===== src/rtl/pd_pkg.sv =====
`default_nettype none
// ============================================================================
//  Module      : pd_pkg
//  Description : Shared encodings for the phase detector lock tracker:
//                lock FSM state codes and lead/lag event-type codes.
//  Revision    : 1.0 - initial release
// ============================================================================
package pd_pkg;

    // Lock tracker state encoding
    localparam int unsigned       c_ST_W      = 2;
    localparam logic [c_ST_W-1:0] c_ST_IDLE   = 2'd0;
    localparam logic [c_ST_W-1:0] c_ST_TRACK  = 2'd1;
    localparam logic [c_ST_W-1:0] c_ST_LOCKED = 2'd2;

    // Event-type encoding stored in the last-event register
    localparam logic c_EV_LEAD = 1'b0;
    localparam logic c_EV_LAG  = 1'b1;

endpackage
`default_nettype wire


===== src/rtl/pd_lock_fsm.sv =====
`default_nettype none
// ============================================================================
//  Module      : pd_lock_fsm
//  Description : Lock tracker. Counts consecutive alternating lead/lag events
//                and declares lock once LOCK_CNT alternations have been seen.
//                A repeated event type breaks the run; i_clear parks in IDLE.
//  Revision    : 1.0 - initial release
// ============================================================================
module pd_lock_fsm
    import pd_pkg::*;
#(
    parameter int LOCK_CNT = 8
)
(
    input  logic clk,
    input  logic rst_n,
    input  logic i_clear,
    input  logic i_lag,
    input  logic i_lead,
    output logic o_lock
);

    localparam int                 c_ALT_W = $clog2(LOCK_CNT + 1);
    localparam logic [c_ALT_W-1:0] c_LOCK  = c_ALT_W'(LOCK_CNT);
    localparam logic [c_ALT_W-1:0] c_ONE   = c_ALT_W'(1);

    logic [c_ST_W-1:0]  r_state;
    logic [c_ST_W-1:0]  w_state_nxt;
    logic [c_ALT_W-1:0] r_alt;
    logic [c_ALT_W-1:0] w_alt_nxt;
    logic [c_ALT_W-1:0] w_alt_inc;
    logic               r_last;
    logic               w_last_nxt;
    logic               r_lock;
    logic               w_lock_nxt;
    logic               w_ev;
    logic               w_ev_type;

    // Event strobes are mutually exclusive; a lag strobe wins the type select
    assign w_ev      = i_lag | i_lead;
    assign w_ev_type = i_lag ? c_EV_LAG : c_EV_LEAD;
    // Alternation count saturates at the lock threshold
    assign w_alt_inc = (r_alt >= c_LOCK) ? c_LOCK : (r_alt + c_ONE);

    // State, alternation count, last event and lock flag registers
    always_ff @(posedge clk) begin
        if (!rst_n) begin
            r_state <= c_ST_IDLE;
            r_alt   <= '0;
            r_last  <= c_EV_LEAD;
            r_lock  <= 1'b0;
        end else begin
            r_state <= w_state_nxt;
            r_alt   <= w_alt_nxt;
            r_last  <= w_last_nxt;
            r_lock  <= w_lock_nxt;
        end
    end

    // Next-state logic: run tracking on each non-tie event
    always_comb begin
        w_state_nxt = r_state;
        w_alt_nxt   = r_alt;
        w_last_nxt  = r_last;
        if (i_clear) begin
            w_state_nxt = c_ST_IDLE;
            w_alt_nxt   = '0;
        end else if (w_ev) begin
            w_last_nxt = w_ev_type;
            case (r_state)
                c_ST_IDLE: begin
                    // LAST is stale here; the first event just opens a run
                    w_state_nxt = c_ST_TRACK;
                    w_alt_nxt   = '0;
                end
                c_ST_TRACK: begin
                    if (w_ev_type != r_last) begin
                        w_alt_nxt = w_alt_inc;
                        if (w_alt_inc == c_LOCK) begin
                            w_state_nxt = c_ST_LOCKED;
                        end
                    end else begin
                        w_alt_nxt = '0;
                    end
                end
                c_ST_LOCKED: begin
                    if (w_ev_type == r_last) begin
                        w_state_nxt = c_ST_TRACK;
                        w_alt_nxt   = '0;
                    end else begin
                        w_alt_nxt = w_alt_inc;
                    end
                end
                default: begin
                    w_state_nxt = c_ST_IDLE;
                    w_alt_nxt   = '0;
                end
            endcase
        end
    end

    // Output logic: lock flag follows the upcoming state, then is registered
    always_comb begin
        w_lock_nxt = (w_state_nxt == c_ST_LOCKED);
    end

    assign o_lock = r_lock;

endmodule
`default_nettype wire


===== src/rtl/phase_detect_lock.sv =====
`default_nettype none
// ============================================================================
//  Module      : phase_detect_lock
//  Description : Divider-count phase detector. Decodes lead/lag events from
//                the M and N divider counters, produces registered COMP and
//                single-cycle UP/DN pulses, and tracks lock via pd_lock_fsm.
//  Revision    : 1.0 - initial release
// ============================================================================
module phase_detect_lock
    import pd_pkg::*;
#(
    parameter int MW       = 2,
    parameter int NW       = 4,
    parameter int LOCK_CNT = 8
)
(
    input  logic          clk_out,
    input  logic          Reset_PD_n,
    input  logic          en,
    input  logic [MW-1:0] M_counter,
    input  logic [NW-1:0] N_counter,
    input  logic [MW-1:0] M,
    input  logic [NW-1:0] N,
    output logic          COMP,
    output logic          UP,
    output logic          DN,
    output logic          LOCK,
    output logic          cfg_err
);

    localparam logic [MW-1:0] c_M_ONE = MW'(1);
    localparam logic [NW-1:0] c_N_ONE = NW'(1);

    logic w_cfg_cond;
    logic w_lag_raw;
    logic w_lead_raw;
    logic w_lag;
    logic w_lead;
    logic w_clear;
    logic r_comp;
    logic r_up;
    logic r_dn;
    logic r_cfg_err;

    // A zero divide ratio makes the counters meaningless, so events are masked
    assign w_cfg_cond = (M == '0) | (N == '0);
    assign w_lag_raw  = en & ~w_cfg_cond & (M_counter == M) & (N_counter == c_N_ONE);
    assign w_lead_raw = en & ~w_cfg_cond & (M_counter == c_M_ONE) & (N_counter == N);
    // Simultaneous lead and lag is a tie and carries no phase information
    assign w_lag      = w_lag_raw & ~w_lead_raw;
    assign w_lead     = w_lead_raw & ~w_lag_raw;
    assign w_clear    = ~en | w_cfg_cond;

    // Comparison result, pulse outputs and configuration flag
    always_ff @(posedge clk_out) begin
        if (!Reset_PD_n) begin
            r_comp    <= 1'b0;
            r_up      <= 1'b0;
            r_dn      <= 1'b0;
            r_cfg_err <= 1'b0;
        end else begin
            r_cfg_err <= w_cfg_cond;
            r_up      <= w_lag;
            r_dn      <= w_lead;
            if (w_lag) begin
                r_comp <= 1'b1;
            end else if (w_lead) begin
                r_comp <= 1'b0;
            end
        end
    end

    pd_lock_fsm #(
        .LOCK_CNT (LOCK_CNT)
    ) u_lock_fsm (
        .clk     (clk_out),
        .rst_n   (Reset_PD_n),
        .i_clear (w_clear),
        .i_lag   (w_lag),
        .i_lead  (w_lead),
        .o_lock  (LOCK)
    );

    assign COMP    = r_comp;
    assign UP      = r_up;
    assign DN      = r_dn;
    assign cfg_err = r_cfg_err;

endmodule
`default_nettype wire


===== config.mk =====
export PLATFORM = ihp-sg13g2
export DESIGN_NAME = phase_detect_lock
export DESIGN_NICKNAME = d
export VERILOG_FILES = /design/src/rtl/pd_pkg.sv /design/src/rtl/pd_lock_fsm.sv /design/src/rtl/phase_detect_lock.sv
export SDC_FILE = /design/constraint.sdc
export NUM_CORES = 1
export LEC_CHECK = 0
export ABC_AREA = 1
export BUFFER_PORTS_ARGS = -buffer_cell sg13g2_buf_4
export CORE_AREA = 35 35 98 101
export DETAILED_ROUTE_END_ITERATION = 10
export DIE_AREA = 0 0 133 136
export GPL_TIMING_DRIVEN = 0
export MAX_ROUTING_LAYER = Metal4
export PLACE_DENSITY_LB_ADDON = 0.12
export SKIP_CTS_REPAIR_TIMING = 1
export SLEW_MARGIN = 20
export SYNTH_ARGS = -nofsm -noshare
export SYNTH_HDL_FRONTEND = slang
export SYNTH_SLANG_ARGS = --single-unit

===== constraint.sdc =====
create_clock -name clk_out -period 1.4 [get_ports clk_out]
set_clock_uncertainty 0.05 [all_clocks]
set_input_delay 0.21 -clock clk_out [delete_from_list [all_inputs] [get_ports clk_out]]
set_output_delay 0.21 -clock clk_out [all_outputs]
set_load 0.01 [all_outputs]

-- Word level (Yosys, flattened, before mapping)
Cells that the tools add are included.
- flip-flop bits (word level): 12
- input port bits: 15
- add/sub/neg operators: 1
- magnitude comparators: 1
- equal/unequal tests: 10
- multiplexer cells: 13
- bitwise gates (word level): 16
- reductions and logical operators: 6
- operators with widths (kind ; number):
    4-bit two-way mux ; 3
    2-bit two-way mux ; 5
    4-bit case mux with 2 select lines ; 1
    1-bit AND ; 7
    1-bit NOT ; 6
    2-bit case mux with 3 select lines ; 1
    4-bit by 1-bit adder with 4-bit output, second input constant ; 1
    2-bit by 1-bit == test with 1-bit output, second input constant ; 2
    2-bit == test, second input constant ; 2
    4-bit by 1-bit == test with 1-bit output, second input constant ; 1
    4-bit == test ; 1
    4-bit == test, second input constant ; 1
    4-bit >= comparator, second input constant ; 1
    2-bit logical NOT ; 2
    4-bit logical NOT ; 1
    1-bit two-way mux ; 3
    1-bit OR ; 3
    2-bit == test ; 1
    2-bit AND reduction ; 1
    2-bit nonzero test ; 1
    2-bit OR reduction ; 1
    1-bit == test ; 1
    1-bit inequality test ; 1

-- Logic depth before layout (Yosys ltp)
Gate-level depths: netlist (run 1).
- depth after elaboration: 15
- gate-level depth with buffers: 12
- mapped depth without buffers: 12

-- By module
Synthesis (run 1) repeated with hierarchy kept, for this count alone.
- cells, all modules: 111
- area total of the unflattened synthesis: 1429.7 um2
- by module, submodules not included (module ; instances ; cells an instance ; area each (um2)):
    pd_lock_fsm ; 1 ; 61 ; 845.5
    phase_detect_lock ; 1 ; 50 ; 584.2

-- Worst setup path before layout (run 1)
Ideal clock, no wire load.
- path type: input -> register
- from: input port N_counter[1]
- to: register u_lock_fsm.r_lock (netlist: u_lock_fsm.o_lock)
- data arrival time: 0.916 ns
- setup slack: 0.313 ns
- stages on the path: 11
- path buffers: 0
- path through: inv_1 > nand2_1 > nor2_2 > nand3_1 > nor2_2 > nand2_2 > nand2_2 > inv_4 > a21oi_2 > nand2_2 > a21oi_2
- cells in the longest elaborated chain, start to end: 11
- RTL lines (what ; RTL line ; text):
    from (decl) ; phase_detect_lock.sv:21 ; input logic [NW-1:0] N_counter,
    4-bit == test ; phase_detect_lock.sv:48 ; assign w_lead_raw = en & ~w_cfg_cond & (M_counter == c_M_ONE) & (N_counter == N);
    1-bit AND ; phase_detect_lock.sv:48 ;
    1-bit NOT ; phase_detect_lock.sv:50 ; assign w_lag = w_lag_raw & ~w_lead_raw;
    1-bit AND ; phase_detect_lock.sv:50 ;
    1-bit two-way mux ; pd_lock_fsm.sv:41 ; assign w_ev_type = i_lag ? c_EV_LAG : c_EV_LEAD;
    1-bit == test or 1-bit inequality test (tied branches) ; pd_lock_fsm.sv:87, pd_lock_fsm.sv:77 ;
    2-bit two-way mux, on equally long branches ; pd_lock_fsm.sv:87, pd_lock_fsm.sv:77 ;
    2-bit case mux with 3 select lines ; pd_lock_fsm.sv:70 ; case (r_state)
    2-bit two-way mux (*) ; pd_lock_fsm.sv:68 ; end else if (w_ev) begin
    2-bit two-way mux (*) ; pd_lock_fsm.sv:65 ; if (i_clear) begin
    2-bit == test (*) ; pd_lock_fsm.sv:104 ; w_lock_nxt = (w_state_nxt == c_ST_LOCKED);
    to (signal assigned) ; pd_lock_fsm.sv:56 ; r_lock <= w_lock_nxt;
    to (decl) ; pd_lock_fsm.sv:34 ; logic r_lock;
Every way passes the cells marked *; elsewhere a longest branch is shown, timed or not.
A chain may end at the register's enable or synchronous reset.

-- Worst setup path in the final report (run 1)
- from: input port M[1]
- to: register u_lock_fsm.r_alt[3]
- cells in the longest elaborated chain, start to end: 12
- RTL lines (what ; RTL line ; text):
    from (decl) ; phase_detect_lock.sv:22 ; input logic [MW-1:0] M,
    2-bit logical NOT ; phase_detect_lock.sv:46 ; assign w_cfg_cond = (M == '0) | (N == '0);
    1-bit OR ; phase_detect_lock.sv:46 ;
    1-bit NOT ; phase_detect_lock.sv:47, phase_detect_lock.sv:48 ;
    1-bit AND ; phase_detect_lock.sv:47, phase_detect_lock.sv:48 ;
    1-bit AND (2 in series) ; phase_detect_lock.sv:48 ;
    1-bit NOT ; phase_detect_lock.sv:50 ;
    1-bit AND ; phase_detect_lock.sv:50 ;
    1-bit two-way mux ; pd_lock_fsm.sv:41 ;
    1-bit == test or 1-bit inequality test (tied branches) ; pd_lock_fsm.sv:87, pd_lock_fsm.sv:77 ;
    4-bit two-way mux, on equally long branches ; pd_lock_fsm.sv:87, pd_lock_fsm.sv:77 ;
    4-bit case mux with 2 select lines ; pd_lock_fsm.sv:70 ;
    to (signal assigned) ; pd_lock_fsm.sv:54 ; r_alt <= w_alt_nxt;
    to (decl) ; pd_lock_fsm.sv:29 ; logic [c_ALT_W-1:0] r_alt;
Parallel ways exist; a longest one is shown, timed or not.

==> flow_summary.toml, run 1 <==
[yosys]
ys.warnings.count = 1
synth_xor_xnor_area_share_pct = 5.32
synth.top_cells.by_area = "sg13g2_dfrbpq_1, sg13g2_nand2_1, sg13g2_nand2_2, sg13g2_nor2_1, sg13g2_a21oi_1"
synthMuxAreaShare_pct = 0
post-synth-top-area-fraction_pct = 39.5
largest_family_of_logic_cells_by_synthesized_area = "simple AND/OR/NAND/NOR gates"
syn_avg_cell_area_um2 = 13.1
post_synth_and_or_nand_nor_area_fraction_pct = 40.3
ys_seq_elements = 11
synth_sequential_area_ratio_pct = 39.5
most_common_cell_in_the_synthesized_netlist = "sg13g2_nand2_1"
synth_compound_gate_area_share_pct = 9.04
most_used_flip_flop_cell_after_synthesis = "sg13g2_dfrbpq_1"
synth.distinct_cells = 20
synthesis.instances = 104
netlist_area_mm2 = 0.00136
netlist.top_cell.by_area = "sg13g2_dfrbpq_1"
synthTopCellsByCount = "sg13g2_nand2_1, sg13g2_nor2_1, sg13g2_dfrbpq_1"

[floorplan]
design.portCount = 20
fp.dieH_um = 136
rows = 16
tapCellCount = 0
starting_density_of_the_core_pct = 35.9
core_area_mm2 = 0.00380
die_area_mm2 = 0.0181
floorplan.die.width_um = 133

[clock_network]
cts_tree = "built"
number_of_buffers_inserted_during_clock_tree_synthesis = 3
clk_transition_reported_paths_ps = 60
cts_num_sinks = 11
htree_levels = 1
clock_tree.buffer_depth = 2
worstSkewPairLatency_ps = 170
clk_root_buffer_cell = "sg13g2_buf_2"

[power]
power_frac_comb_pct = 10.6
pwr_density_cell_mw_per_mm2 = 343
share_clk_of_total_power_pct = 18.5
peakVddDrop_mv = 2.39
totalPowerFinal_uw = 598
share_seq_of_total_power_pct = 70.9
design_internal_power_uw = 503
net-switching-power_uw = 95.0
p_sw_share_pct = 15.9
cellLeakagePower_uw = 0.135

[setup_path]
path_class = "in -> reg"
cp-start-kind = "input port"
slowest_delay_ps = 150
worstPathArrival_ps = 1110
top_fanout_value_on_the_critical_path = 8
slowest_stage = "sg13g2_nand3_1"
cp.required_ps = 1390
crit_chain = "buf_4 > or2_2 > nand3_1 > nor2_2 > nand2_2 > nand2_2 > inv_4 > nor2_2 > nand3_1 > a21oi_1"
critical_path.endpoint_type = "flip-flop"

[global_routing]
grt.total_usage_pct = 2.93
first_global_vias = 714
grt_pass1_wl_um = 4180
globalRouteOverflowTotal = 0
antenna_found_initial = 0
grt_start_max_net_pins = 9

[sta]
report.final.setup_viol = 0
unrepaired_setup_endpoints_after_global_routing = "false"
report.final.slew_viol_count = 0
achievable-frequency_mhz = 898
final_min_period_over_clock_period_pct = 79.6
max-slew-margin-rel_pct = 92.6
final.setup.tns_ps = 0
period_minus_slack_ps = 1110
tightest_slew_ps = 187
fanout_violations = 0
finalHoldViolations = 0

[routing]
first_iter_violations = 18
route.detailed.wl_per_inst_um = 19.5
drt_drc_violations_left = 0
antenna_violating_nets_post_route = 0
detailedRoute.firstPassIterationCount = 4
route.vias.total = 674
viasPerCell = 4.92
wl_um = 2670

[place]
place.gp.congestion = 0.641
portBuffers = 19
detailed_placer_s_ending_hpwl_um = 2350
placed_area_mm2 = 0.00171

[finish]
layout-drive-gt1-share_pct = 29.9
flow.area_growth_from_synthesis_pct = 27.9
num-fill-cells = 245
finalInstanceArea_mm2 = 0.00175
n_antenna_cell = 0
finish.net_count = 153

[worst_hold_path]
min_path_type = "in -> reg"

[job]
timing.max_cap.violations = 0

[run_status]
run_status = "complete, no violations"
-- per-stage QoR --
stage                     utilization (%)  instances  hold WS [ps]  setup slack (ps)
after floorplan                         -        114           219               313
after global placement               45.0        133           234               107
after detailed placement             45.0        133           237              99.9
after CTS                            45.9        137           216               279
after global routing                 45.9        137           225               176
final                                45.9        137           215               286
-- power by group through the flow --
stage	logic (µW)	registers (µW)	clock network, µW
floorplan	31.3	433	0
global placement	62.9	432	0
detailed placement	63.7	432	0
CTS	63.9	424	116
global route	70.6	423	125
finish	63.6	424	111
-- flip-flops by register name, summed over array words and instances (netlist names) --
register and count:
COMP 1, DN 1, UP 1, cfg_err 1
u_lock_fsm.o_lock 1, u_lock_fsm.r_alt 4, u_lock_fsm.r_state 2
-- metal layers --
metal | share of wire [%] | routed length, µm | vias to the layer above | global-route usage [%]
Metal5 | 0 | 0 | - | -
Metal4 | 0.30 | 8 | 0 | 0
Metal2 | 54 | 1450 | 278 | 4.92
Metal1 | - | - | 394 | -
Metal3 | 46 | 1220 | 2 | 3.65
-- final cells by class --
class	count	area [µm²]	share of cell area (%)
clock buffer	3	27.2	1.56
inverter	12	72.6	4.16
clock inverter	1	5.44	0.312
multi-input combinational	80	746	42.7
sequential	11	539	30.9
timing repair buffer	19	276	15.8
tie	11	79.8	4.57
-- critical path, delay by kind of cell --
family	cells	cell delay [ps]
AO/OA/AOI/OAI	1	70
buffers and inverters	2	130
AND/OR/NAND/NOR	7	700
-- logic make-up (layout without fill, tap and decap cells) --
family / after synthesis / in the layout
compound gates: 12 / 12
buf+inv: 12 / 35
flops: 11 / 11
other cells: 1 / 11
simple gates: 63 / 63
xor+xnor: 5 / 5
-- final timing paths --
kind,start,end,slack [ps],cells past startpoint
setup reg to reg,u_lock_fsm.r_alt[0],u_lock_fsm.o_lock,390,8
hold reg to reg,u_lock_fsm.r_alt[2],u_lock_fsm.r_alt[2],250,2
setup / recovery,M[1],u_lock_fsm.r_alt[3],290,10
hold / removal,Reset_PD_n,COMP,220,3
-- cell usage in the layout (no fill, tap or decap), types with 3 or more instances in the layout --
cell / instances
sg13g2_nor2_1: 12
sg13g2_nor2_2: 6
sg13g2_a21oi_1: 9
sg13g2_inv_1: 11
sg13g2_buf_4: 19
sg13g2_tiehi: 11
sg13g2_buf_2: 3
sg13g2_dfrbpq_1: 11
sg13g2_nor2b_1: 4
sg13g2_nand2_2: 8
sg13g2_nand3_1: 8
sg13g2_nand2_1: 17
sg13g2_xnor2_1: 4
sg13g2_nand2b_1: 3
No activity file was read; power rests on OpenSTA's default activity.
==> run 2: changes to the inputs <==
clock period = 1.1 ns   (was 1.4 ns; I/O delays follow)
==> run 2 against run 1 <==
Compared with the run above:
- cell area rose by 9.1%
- first-iteration DRC count rose by 44%
- worst hold slack got worse by 63 ps
- utilization rose by 4.2 points
- register-to-register slack got worse by 290 ps
==> flow_summary.toml, run 2 (synthesized netlist as in run 1, its figures left out) <==
[global_routing]
grt_util_metal3_pct = 3.65
first_global_vias = 714
grt.total_usage_pct = 2.93
grt_start_max_net_pins = 9
antenna_found_initial = 0
busiest_layer = "Metal2"
globalRouteOverflowTotal = 0
metal4_usage_pct = 0
grt_pass1_wl_um = 4180
grt.metal2_usage_pct = 4.92

[setup_path]
worst_path_most_repeated_cell = "sg13g2_nor2_2"
critical_path.endpoint_type = "flip-flop"
worstPathBufferInverterCount = 2
top_fanout_value_on_the_critical_path = 8
crit_chain = "buf_16 > nand2b_1 > nor2_2 > nand3_1 > nor2_2 > nand2_2 > nand2_2 > inv_4 > nor2_2 > nand3_1 > a21oi_1"
slowest_delay_ps = 130
cp-start-kind = "input port"
slowest_stage = "sg13g2_nand2_2"
cp.required_ps = 1090
worstPathArrival_ps = 1070
critPathTopFamily = "simple AND/OR/NAND/NOR gates"
path_class = "in -> reg"

[clock_network]
cts_num_sinks = 11
clock_tree.buffer_depth = 2
worstSkewPairLatency_ps = 160
number_of_buffers_inserted_during_clock_tree_synthesis = 3
clk_root_buffer_cell = "sg13g2_buf_2"
clk_transition_reported_paths_ps = 60
cts_tree = "built"
htree_levels = 1

[routing]
route.vias.total = 730
wl_um = 2890
drt_drc_violations_left = 0
detailedRoute.firstPassIterationCount = 4
antenna_violating_nets_post_route = 0
viasPerCell = 5.03
first_iter_violations = 26
route.detailed.wl_per_inst_um = 19.9

[finish]
layout-drive-gt1-share_pct = 31.7
registers.top_by_ff_count = "u_lock_fsm.r_alt"
leading_registers_by_flop_count = "u_lock_fsm.r_alt x4, u_lock_fsm.r_state x2"
flip_flop_count_of_the_largest_register_after_layout = 4
finish.net_count = 161
flow.area_growth_from_synthesis_pct = 39.6
layout.area.seq_um2 = 539
n_antenna_cell = 0
highest_count_cells_in_the_layout_ignoring_fill_and_taps = "sg13g2_nand2_1, sg13g2_buf_4, sg13g2_dfrbpq_1, sg13g2_tiehi, sg13g2_inv_1"
num-fill-cells = 236
multi_input_logic_area_um2 = 764

[sta]
unrepaired_setup_endpoints_after_global_routing = "true"
report.final.setup_viol = 0
finalHoldViolations = 0
final_min_period_over_clock_period_pct = 98.3
tightest_slew_ps = 178
finalWorstSetupSlack_ps = 18.6
final.setup.tns_ps = 0
max-slew-margin-rel_pct = 92.9
period_minus_slack_ps = 1080
report.final.slew_viol_count = 0
fanout_violations = 0
achievable-frequency_mhz = 925

[floorplan]
die_area_mm2 = 0.0181
starting_density_of_the_core_pct = 35.9
floorplan.die.width_um = 133
rows = 16
core_area_mm2 = 0.00380
tapCellCount = 0
design.portCount = 20
fp.dieH_um = 136

[power]
pwr_density_cell_mw_per_mm2 = 409
peakVddDrop_mv = 3.10
cellLeakagePower_uw = 0.128

[place]
place_ws_ps = -155
detailed_placer_s_ending_hpwl_um = 2350
portBuffers = 19
place.gp.congestion = 0.641

[worst_hold_path]
min_path_type = "in -> reg"

[job]
timing.max_cap.violations = 0

[run_status]
run_status = "complete, no violations"
==> run 2: cell count changes in the layout (fill, tap and decap cells not counted), sizes merged <==
cell	before	now
buf	22	30
==> run 2: cell type report <==
class,count,share of cell area [%]
timing repair buffer,27,21.7
multi-input combinational,80,40.1
sequential,11,28.3
tie,11,4.19
clock buffer,3,1.43
clock inverter,1,0.286
inverter,12,4.00
==> run 2: final timing paths <==
path | startpoint | endpoint | slack [ps] | cells after the start
worst min register to register | u_lock_fsm.r_alt[2] | u_lock_fsm.r_alt[2] | 250 | 2
worst min-delay path | N[1] | cfg_err | 150 | 4
worst max-delay path | N_counter[3] | u_lock_fsm.r_alt[3] | 20 | 11
worst max register to register | u_lock_fsm.r_state[1] | u_lock_fsm.r_alt[1] | 100 | 6
==> run 2: report_power, final <==
group          switching [µW]  total [µW]  internal [µW]
clock network            81.2         139           57.2
logic                    40.8         101           59.9
registers               0.608         540            539
total                     123         779            657
==> run 2: metal layers <==
layer	wire, µm	up-vias
Metal2	1590	308
Metal1	-	411
Metal4	47	0
Metal3	1250	11
Metal5	0	-
==> run 2: worst register-to-register path, delay by kind of cell, from the launching register on <==
family | cells | stage delay, ps
AO/OA/AOI/OAI | 1 | 90
buffers and inverters | 1 | 60
flip-flops | 1 | 200
AND/OR/NAND/NOR | 4 | 490
==> run 2: metrics by stage <==
step	instance area [µm²]	power [µW]	hold WS (ps)	util (%)	cells
floorplan	1440	590	219	-	114
global placement	1710	630	234	45.0	133
detailed placement	1710	631	237	45.0	133
CTS	1750	768	171	45.9	137
global route	1910	807	165	50.1	145
finish	1910	779	153	50.1	145
==> run 3: changes to the inputs <==
GPL_TIMING_DRIVEN = 1   (was 0)
==> run 3 against run 2 <==
Compared with the run above:
- sequential cell count did not move
- first-iteration DRC count down 19%
- power up 0.15%
- cell count grew 4.1%
- sequential power about the same
==> flow_summary.toml, run 3 (synthesized netlist as in run 1, its figures left out) <==
[routing]
drt_drc_violations_left = 0
antenna_violating_nets_post_route = 0
detailedRoute.firstPassIterationCount = 4
viasPerCell = 4.99
route.detailed.wl_per_inst_um = 19.2
wl_um = 2900
route.vias.total = 754
first_iter_violations = 21

[sta]
fanout_violations = 0
tightest_slew_ps = 195
timing.hold.ws_ps = 179
report.final.slew_viol_count = 0
final_min_period_over_clock_period_pct = 94.2
max-slew-margin-rel_pct = 92.2
achievable-frequency_mhz = 965
unrepaired_setup_endpoints_after_global_routing = "true"
period_minus_slack_ps = 1040
finalHoldViolations = 0
report.final.setup_viol = 0

[finish]
multi_input_logic_area_um2 = 762
n_antenna_cell = 0
flow.area_growth_from_synthesis_pct = 42.7
finalInstanceArea_mm2 = 0.00195
layout.cells.most_common = "sg13g2_buf_4"
flip_flop_count_of_the_largest_register_after_layout = 4
highest_count_cells_in_the_layout_ignoring_fill_and_taps = "sg13g2_buf_4, sg13g2_nand2_1, sg13g2_buf_1"
final_design_utilization_pct = 51.2
finish.net_count = 167
layout-drive-gt1-share_pct = 31.1
registers.top_by_ff_count = "u_lock_fsm.r_alt"
leading_registers_by_flop_count = "u_lock_fsm.r_alt x4, u_lock_fsm.r_state x2"
non_filler_instances = 151
layout.area.seq_um2 = 539
num-fill-cells = 233

[global_routing]
antenna_found_initial = 0
grt_start_max_net_pins = 7
grt_pass1_wl_um = 4310
globalRouteOverflowTotal = 0
grt.total_usage_pct = 3.01
first_global_vias = 727

[setup_path]
critical_path.endpoint_type = "flip-flop"
worstPathArrival_ps = 1030
cp.required_ps = 1100
r2r.worst_path.cells = 6
timing.rr.end = "u_lock_fsm.r_alt[1]"
cp-start-kind = "input port"
timing.reg2reg.setup_slack_ps = 100
top_fanout_value_on_the_critical_path = 6
timing.rr.start = "u_lock_fsm.r_state[1]"
path_class = "in -> reg"

[floorplan]
fp.dieH_um = 136
die_area_mm2 = 0.0181
starting_density_of_the_core_pct = 35.9
tapCellCount = 0
core_area_mm2 = 0.00380
rows = 16
floorplan.die.width_um = 133
design.portCount = 20

[worst_hold_path]
worstHoldStart = "Reset_PD_n"
holdPathStages = 3
min_path_type = "in -> reg"
timing.hold.worst_endpoint = "u_lock_fsm.r_state[0]"

[clock_network]
clock_tree.buffer_depth = 2
number_of_buffers_inserted_during_clock_tree_synthesis = 3
worstSkewPairLatency_ps = 160
cts_tree = "built"
clk_root_buffer_cell = "sg13g2_buf_2"
htree_levels = 1
cts_num_sinks = 11
clk_transition_reported_paths_ps = 60

[place]
place.gp.congestion = 0.640
portBuffers = 19
placed_area_mm2 = 0.00180
detailed_placer_s_ending_hpwl_um = 2380
dp.cells = 145

[run_status]
run_status = "complete, no violations"

[power]
totalPowerFinal_uw = 780
cellLeakagePower_uw = 0.126
pwr_density_cell_mw_per_mm2 = 401
peakVddDrop_mv = 2.07

[job]
timing.max_cap.violations = 0
[run 3: worst max-delay path by stage]
stage	startpoint	slack (ps)	cells after the start	end
after CTS	N[1]	70	11	u_lock_fsm.r_alt[1]
after global placement	M_counter[0]	-110	11	u_lock_fsm.r_alt[1]
after global routing	N[3]	-20	11	u_lock_fsm.r_alt[1]
after floorplan	N_counter[1]	60	11	u_lock_fsm.o_lock
final	N_counter[1]	60	11	u_lock_fsm.r_alt[1]
after detailed placement	M_counter[0]	-110	11	u_lock_fsm.r_alt[1]
[run 3: through the flow]
| stage | setup slack, ps | setup TNS, ps |
|---|---|---|
| floorplan | 58.0 | 0 |
| global placement | -112 | -778 |
| detailed placement | -109 | -706 |
| CTS | 70.0 | 0 |
| global route | -22.7 | -53.7 |
| finish | 64.2 | 0 |
[run 3: worst max-delay path, cell delays in order]
cell	delay, ps
sg13g2_buf_4	70
sg13g2_xnor2_1	100
sg13g2_buf_1	90
sg13g2_nand3_1	70
sg13g2_nor2b_1	70
sg13g2_nand2_1	120
sg13g2_nand2_2	100
sg13g2_inv_4	60
sg13g2_buf_2	90
sg13g2_nand2_1	40
sg13g2_a21oi_1	70
[run 3: per-layer routing]
metal | up-vias | global-route usage, % | wire length (µm)
Metal1 | 420 | - | -
Metal2 | 322 | 5.30 | 1590
Metal3 | 12 | 3.58 | 1270
Metal4 | 0 | 0 | 46
Metal5 | - | - | 0
[run 3: where the power goes]
| part | internal [µW] | total [µW] | switching [µW] |
|---|---|---|---|
| clock | 57.2 | 138 | 80.6 |
| sequential | 539 | 540 | 0.621 |
| combinational | 60.7 | 103 | 41.9 |
| total | 657 | 780 | 123 |
[run 3: layout make-up]
| class | instances | area share (%) |
|---|---|---|
| multi-input combinational | 80 | 39.1 |
| sequential | 11 | 27.7 |
| timing repair buffer | 33 | 23.1 |
| inverter | 12 | 4.29 |
| tie | 11 | 4.10 |
| clock buffer | 3 | 1.40 |
| clock inverter | 1 | 0.280 |
